--- src/rtl/xor_unit_arbiter.sv ---
// Round-robin scheduler sharing one pipelined XOR unit among NREQ requesters.
// Define XARB_CHECK_EN to add the sticky err output flagging unit latency mismatches.
module xor_unit_arbiter #(
  parameter int W    = 10,
  parameter int NREQ = 4,
  parameter int LAT  = 2
) (
  input  logic              clk,
  input  logic              rst,
  input  logic [NREQ-1:0]   req,
  input  logic [NREQ*W-1:0] a_in,
  input  logic [NREQ*W-1:0] b_in,
  output logic [NREQ-1:0]   gnt,
  output logic [NREQ-1:0]   rsp_valid,
  output logic [W-1:0]      rsp_data,
  input  logic              hold,
  output logic              idle,
  output logic              unit_start,
  output logic [W-1:0]      unit_a,
  output logic [W-1:0]      unit_b,
  input  logic [W-1:0]      unit_y,
  input  logic              unit_valid
`ifdef XARB_CHECK_EN
  ,
  output logic              err
`endif
);

  localparam int IW = (NREQ > 1) ? $clog2(NREQ) : 1;

  typedef enum logic [1:0] {ST_IDLE, ST_RUN, ST_DRAIN} state_t;

  state_t                   state_q, state_d;
  logic [IW-1:0]            rr_q, rr_d;
  logic [NREQ-1:0]          gnt_q, gnt_d;
  logic                     unit_start_q, unit_start_d;
  logic [W-1:0]             unit_a_q, unit_a_d;
  logic [W-1:0]             unit_b_q, unit_b_d;
  logic [IW-1:0]            issue_idx_q, issue_idx_d;
  logic [LAT-1:0]           tag_vld_q;
  logic [LAT-1:0][IW-1:0]   tag_idx_q;

  logic [NREQ-1:0]          eligible;
  logic [IW:0]              cand;
  logic [IW-1:0]            win_idx;
  logic                     found;
  logic                     issue;
  logic                     tag_busy;

  // A requester granted last cycle sits out one edge so it can drop or refresh its operands.
  assign eligible = req & ~gnt_q;

  always_comb begin
    cand    = '0;
    win_idx = '0;
    found   = 1'b0;
    for (int i = 0; i < NREQ; i++) begin
      cand = {1'b0, rr_q} + (IW+1)'(i);
      if (cand >= (IW+1)'(NREQ)) cand = cand - (IW+1)'(NREQ);
      if (!found && eligible[cand[IW-1:0]]) begin
        found   = 1'b1;
        win_idx = cand[IW-1:0];
      end
    end
  end

  // Drain completes once only the retiring output stage may still hold a tag.
  always_comb begin
    tag_busy = 1'b0;
    for (int i = 0; i < LAT - 1; i++) tag_busy = tag_busy | tag_vld_q[i];
  end

  always_comb begin
    state_d = state_q;
    issue   = 1'b0;
    case (state_q)
      ST_IDLE: begin
        if (!hold && found) begin
          state_d = ST_RUN;
          issue   = 1'b1;
        end
      end
      ST_RUN: begin
        if (hold) state_d = ST_DRAIN;
        else      issue   = found;
      end
      ST_DRAIN: begin
        if (!hold)          state_d = ST_RUN;
        else if (!tag_busy) state_d = ST_IDLE;
      end
      default: state_d = ST_IDLE;
    endcase
  end

  always_comb begin
    gnt_d        = '0;
    unit_start_d = 1'b0;
    unit_a_d     = unit_a_q;
    unit_b_d     = unit_b_q;
    rr_d         = rr_q;
    issue_idx_d  = issue_idx_q;
    if (issue) begin
      gnt_d        = {{(NREQ-1){1'b0}}, 1'b1} << win_idx;
      unit_start_d = 1'b1;
      unit_a_d     = a_in[win_idx*W +: W];
      unit_b_d     = b_in[win_idx*W +: W];
      rr_d         = (win_idx == IW'(NREQ - 1)) ? '0 : win_idx + 1'b1;
      issue_idx_d  = win_idx;
    end
  end

  always_ff @(posedge clk) begin
    if (rst) begin
      state_q      <= ST_IDLE;
      rr_q         <= '0;
      gnt_q        <= '0;
      unit_start_q <= 1'b0;
      unit_a_q     <= '0;
      unit_b_q     <= '0;
      issue_idx_q  <= '0;
    end else begin
      state_q      <= state_d;
      rr_q         <= rr_d;
      gnt_q        <= gnt_d;
      unit_start_q <= unit_start_d;
      unit_a_q     <= unit_a_d;
      unit_b_q     <= unit_b_d;
      issue_idx_q  <= issue_idx_d;
    end
  end

  // Stage 0 captures the tag as the unit samples start; the last stage lines up with unit_valid.
  always_ff @(posedge clk) begin
    if (rst) begin
      tag_vld_q <= '0;
      tag_idx_q <= '0;
    end else begin
      tag_vld_q[0] <= unit_start_q;
      tag_idx_q[0] <= issue_idx_q;
      for (int i = 1; i < LAT; i++) begin
        tag_vld_q[i] <= tag_vld_q[i-1];
        tag_idx_q[i] <= tag_idx_q[i-1];
      end
    end
  end

  for (genvar gi = 0; gi < NREQ; gi++) begin : g_rsp
    assign rsp_valid[gi] = unit_valid & tag_vld_q[LAT-1] & (tag_idx_q[LAT-1] == IW'(gi));
  end

  assign rsp_data   = unit_y;
  assign gnt        = gnt_q;
  assign unit_start = unit_start_q;
  assign unit_a     = unit_a_q;
  assign unit_b     = unit_b_q;
  assign idle       = (state_q == ST_IDLE);

`ifdef XARB_CHECK_EN
  logic err_q;

  always_ff @(posedge clk) begin
    if (rst)                                  err_q <= 1'b0;
    else if (unit_valid != tag_vld_q[LAT-1])  err_q <= 1'b1;
  end

  assign err = err_q;
`endif

endmodule

--- config.mk ---
export PLATFORM = asap7
export DESIGN_NAME = xor_unit_arbiter
export DESIGN_NICKNAME = d
export VERILOG_FILES = /design/src/rtl/xor_unit_arbiter.sv
export SDC_FILE = /design/constraint.sdc
export NUM_CORES = 1
export LEC_CHECK = 0
export BUFFER_PORTS_ARGS = -buffer_cell BUFx2_ASAP7_75t_R
export CAP_MARGIN = 20
export CORE_MARGIN = 3
export CORE_UTILIZATION = 40
export CORNER = BC
export DETAILED_ROUTE_END_ITERATION = 12
export PLACE_DENSITY = 0.73
export SLEW_MARGIN = 25
export SYNTH_ARGS = -nofsm -noshare
export SYNTH_HDL_FRONTEND = slang
export SYNTH_SLANG_ARGS = --single-unit
--- constraint.sdc ---
# times in ps, capacitances in fF
create_clock -name clk -period 264 [get_ports clk]
set_input_delay 26.4 -clock clk [delete_from_list [all_inputs] [get_ports clk]]
set_output_delay 26.4 -clock clk [all_outputs]
set_load 2 [all_outputs]
==> impl_metrics.yaml, run 1 <==
cells_and_area:
  areaGrowthSynthToFinish_pct: 32.88
  fin_cells: 441
  mostFrequentLayoutCell: "BUFx2"
  drive_gt1_share_pct: 59.68
  fin_nets: 474
  n_antenna_cell: 0
  final_cell_mix: "BUFx2 (123), AND2x2 (69), DFFHQNx1 (37)"
  fin_area_um2: 42.19
hold_path:
  worstHoldPathType: "input pin to flop"
placement:
  portBuffers: 117
  globalplace.congestion: 0.5206
  dpl.cell_count: 432
  placed_area_um2: 40.85
  dp_hpwl_um: 808
  dpl_worst_slack_ps: 52.71
routing:
  drc_errors: 0
  wl_um: 947
  wl_m4_um: 231
  wl_per_cell_um: 2.147
  vias: 2668
  ant_nets: 0
  m2_length_um: 299
  route.m3.wl_um: 299
  drt_iter0_markers: 66
  avgViaCountPerCell: 6.050
  dr.pass1.iters: 4
run_status:
  status: "finished, final reports clean"
global_route:
  grt_pass1_wl_mm: 1.400
  grt_pass1_vias: 2612
  grt_max_degree: 43
  grt_use_total_pct: 5.002
  grt_overflow_total: 0
logic_synthesis:
  netlist_area_um2: 31.76
  synth_cells: 270
  synthArstFlopShare_pct: 0
  synth_nets: 368
  yosysSeqAreaShare_pct: 33.98
  yosysUniqueCellTypes: 24
  ys_ff_latch: 37
  yosys_warnings: 1
  synth_top_flop_cell: "DFFHQNx1"
  avgSynthCellArea_um2: 0.1176
worst_setup_path:
  cp_top_family: "compound AO/OA/AOI/OAI gates"
  arrival_ps: 255
  cpPeakStageDelay_ps: 56
  required_ps: 295
  setup.worst_path.end_class: "flop"
  cp-start-kind: "flop"
  crit_buf_inv: 1
  critical_path.slowest_cell: "DFFHQNx1"
  crit_fanout: 42
  path_cells: "AND4x1 > AO31x2 > AO211x2 > BUFx6f > AND2x2 > OA21x2 > AO221x1"
  crit_type: "flop to flop"
power:
  comb_power_share_pct: 34.0
  ir_worst_vdd_mv: 3.764
  p_sw_share_pct: 27.65
  p_seq_share_pct: 36.9
  p_sw_uw: 192.2
  p_leak_nw: 27.14
  clock_power_share_pct: 29.1
  p_int_uw: 503.0
  power_density_mw_per_mm2: 16480
sta:
  rsz0062_at_grt: "false"
  fin_ws_ps: 40.08
  tightest_slew_ps: 68.74
  hold_viol: 0
  fin_crit_sh_pct: 84.82
  hold_ws_ps: 4.707
  min_period_ps: 223.9
  fin_skew_ps: 3.072
  max_slew_margin_pct: 78.52
  tns_ps: 0
  clock.fmax_mhz: 4466
  slew_viol_final: 0
  setup_viol_count_final: 0
clock_network:
  clockBufferDepth: 2
  clk_latency_ps: 39
  numCtsBuffers: 5
  clkSinkCount: 37
  clk_pin_slew_ps: 27
  cts_tree: "built"
  cts-root-buf: "BUFx2"
  htree_levels: 2
floorplanning:
  coreArea_um2: 76.52
  die_y_um: 14.91
  dieWidth_um: 14.91
  initial_core_util_pct: 41.50
  io_pins: 138
  fp.dieArea_um2: 222.3
  rows: 32
run:
  cap_viol_max_count: 0
-- logic make-up after synthesis --
logic type / share of synthesized area, %
compound gates: 27.00
flops: 33.98
buf+inv: 10.61
xor+xnor: 0.5051
simple gates: 27.92
-- registers in the layout, summed over array words and instances (netlist names) --
register / count
gnt: 4
issue_idx_q: 2
rr_q: 2
state_q: 2
tag_idx_q: 4
tag_vld_q: 2
unit_a: 10
unit_b: 10
unit_start: 1
-- final cells by class --
| class | instances | area (µm²) |
|---|---|---|
| Clock buffer | 8 | 1.268 |
| Fill cell | 452 | 34.32 |
| Tap cell | 64 | 1.866 |
| Sequential cell | 37 | 10.79 |
| Multi-Input combinational cell | 174 | 17.60 |
| Inverter | 34 | 1.487 |
| Timing Repair Buffer | 124 | 9.185 |
-- power groups by stage --
stage | Combinational [mW] | Clock (mW) | Sequential, mW
final | 0.237 | 0.202 | 0.256
after global routing | 0.249 | 0.210 | 0.258
after CTS | 0.239 | 0.204 | 0.257
after global placement | 0.237 | 0 | 0.265
after floorplan | 0.182 | 0 | 0.264
after detailed placement | 0.238 | 0 | 0.265
-- layer usage --
layer	vias to the layer above	global-route usage (%)
M6	2	0
M2	1290	8.317
M3	184	6.698
M5	4	3.693
M1	1106	-
M4	82	6.906
M7	-	0
-- repair_timing --
action                                  in CTS  in global routing
endpoints found under the setup margin       0                  0
gates resized for setup                      0                  0
hold endpoints to repair                     1                  0
hold buffers                                 1                  0
setup buffers                                0                  0
-- final timing paths --
path	from	end	depth (start not counted)	slack [ps]
worst max-delay path	rr_q[1]$_SDFFE_PP0P_	unit_b[3]$_SDFFE_PP0P_	7	40
worst max register to register	rr_q[1]$_SDFFE_PP0P_	unit_b[3]$_SDFFE_PP0P_	7	40
worst min-delay path	rst	tag_vld_q[1]$_SDFF_PP0_	2	5
worst min register to register	tag_idx_q[0]$_SDFF_PP0_	tag_idx_q[2]$_SDFF_PP0_	1	34
-- per-stage QoR --
stage	util, %	total power [mW]
final	55.14	0.6952
after global routing	55.14	0.7173
after CTS	55.14	0.6998
after detailed placement	53.39	0.5034
after global placement	53.39	0.5015
after floorplan	-	0.4454
-- Yosys cell counts, types with 2 or more instances --
cell type,instances,area [µm²]
AO21x1,24,2.100
BUFx2,21,1.531
BUFx3,4,0.3499
OA21x2,20,2.041
INVx1,34,1.487
NOR2x1,8,0.6998
NAND2x1,3,0.2624
AND2x2,69,6.036
AND3x1,10,0.8748
OR4x1,3,0.3062
AOI21x1,3,0.3499
AO221x1,20,2.916
DFFHQNx1,37,10.79
NOR3x1,2,0.3208
OR3x1,3,0.2624
Note: power is estimated with default switching activity, not from simulation.
==> inputs of run 2 (changes only) <==
Settings changed: PLACE_DENSITY 0.73 to 0.75.
Clock period 264 ps to 200 ps, I/O delays scaled along.
==> impl_metrics.yaml, run 2 (synthesis results as in run 1) <==
run_status:
  status: "finished, final reports clean"
worst_setup_path:
  reg2reg_slack_ps: 2
  path_cells: "AND4x1 > AO31x2 > AO211x2 > BUFx6f > AND2x2 > OA21x2 > AO221x1"
  setup.worst_path.end_class: "flop"
  crit_buf_inv: 1
  cpPeakStageDelay_ps: 49
  arrival_ps: 230
  crit_fanout: 16
  cp-start-kind: "flop"
  critical_path.slowest_cell: "DFFHQNx1"
  crit_type: "flop to flop"
  required_ps: 232
  cp_top_family: "compound AO/OA/AOI/OAI gates"
floorplanning:
  dieWidth_um: 14.91
  fp.dieArea_um2: 222.3
  initial_core_util_pct: 41.50
  rows: 32
  io_pins: 138
  die_y_um: 14.91
  coreArea_um2: 76.52
power:
  power_density_mw_per_mm2: 21470
  ir_worst_vdd_mv: 5.138
  p_leak_nw: 29.33
cells_and_area:
  n_antenna_cell: 0
  fin_nets: 491
  final_cell_mix: "BUFx2 (125), AND2x2 (67), DFFHQNx1 (37)"
  areaGrowthSynthToFinish_pct: 39.58
  fillerInstances: 427
  drive_gt1_share_pct: 62.18
  fin_util_pct: 57.93
  fin_cells: 458
  mostFrequentLayoutCell: "BUFx2"
clock_network:
  cts_tree: "built"
  clkSinkCount: 37
  htree_levels: 2
  cts-root-buf: "BUFx2"
  clk_pin_slew_ps: 28
  numCtsBuffers: 5
  clockBufferDepth: 2
  clk_latency_ps: 40
routing:
  drt_iter0_markers: 98
  dr.pass1.iters: 4
  wl_per_cell_um: 2.183
  vias: 2768
  avgViaCountPerCell: 6.044
  drc_errors: 0
  wl_mm: 1.000
  ant_nets: 0
sta:
  fin_skew_ps: 4.023
  setup_viol_count_final: 0
  fin_crit_sh_pct: 99.12
  hold_viol: 0
  tightest_slew_ps: 45.59
  slew_viol_final: 0
  tns_ps: 0
  clock.fmax_mhz: 5044
  max_slew_margin_pct: 85.75
  fin_ws_ps: 1.758
  rsz0062_at_grt: "true"
  min_period_ps: 198.2
placement:
  dp_hpwl_um: 855.1
  dpl_worst_slack_ps: 2.266
  globalplace.congestion: 0.5197
  portBuffers: 117
  dpl.cell_count: 443
global_route:
  grt_overflow_total: 0
  grt_max_degree: 33
  grt_pass1_vias: 2777
  grt_pass1_wl_mm: 1.457
  grt_use_total_pct: 5.182
run:
  cap_viol_max_count: 0
hold_path:
  worstHoldPathType: "input pin to flop"
[run 2: cell types whose count changed in the layout (fill, tap and decap cells not counted), sizes merged]
cell,change
BUF,+17
[run 2: power breakdown]
part | internal, mW | switching (mW)
sequential | 0.324 | 0.0128
clock | 0.168 | 0.101
combinational | 0.196 | 0.150
total | 0.688 | 0.264
[run 2: metrics by stage]
step	power [mW]	area [µm²]	hold slack [ps]
5_1_grt	0.9818	44.32	2.327
3_3_place_gp	0.6822	42.18	32.93
4_1_cts	0.9452	43.59	3.136
2_1_floorplan	0.5884	31.78	19.46
3_5_place_dp	0.6856	42.18	33.05
6_report	0.9515	44.32	3.915
[run 2: cell type report]
type                       count  area (µm²)  area share [%]
sequential                    37       10.79           24.34
tap                           64       1.866           4.211
clock buffer                   8       1.268           2.862
multi-input combinational    174       17.92           40.43
inverter                      34       1.487           3.355
timing repair buffer         141       10.99           24.80
[run 2: path summary, 6_finish.rpt]
| path | start | to | cells past startpoint |
|---|---|---|---|
| min reg2reg | tag_idx_q[1]$_SDFF_PP0_ | tag_idx_q[3]$_SDFF_PP0_ | 1 |
| min | hold | state_q[1]$_SDFFE_PP0P_ | 3 |
| max reg2reg | rr_q[1]$_SDFFE_PP0P_ | unit_a[3]$_SDFFE_PP0P_ | 7 |
| max | rr_q[1]$_SDFFE_PP0P_ | unit_a[3]$_SDFFE_PP0P_ | 7 |
[run 2: worst reg2reg max path: cells and delay by family, from the launching register on]
family	cells	stage delay (ps)
buf+inv	1	20
compound gates	4	76
flops	1	49
simple gates	2	46
[run 2: repair_timing]
action                     in CTS  in global routing
resized for setup               0                  5
setup buffers                   0                  3
hold endpoints to repair        8                  0
hold buffers                    2                  0
setup endpoints to repair       0                 16
[run 2: routing by layer]
layer  vias to the layer above  routed length, µm  track usage, %
M1                        1139                  -               -
M2                        1348                307           8.508
M3                         196                336           7.293
M4                          79                221           6.436
M5                           6                133           4.170
M6                           0                  0         0.05362
M7                           -                  0               0
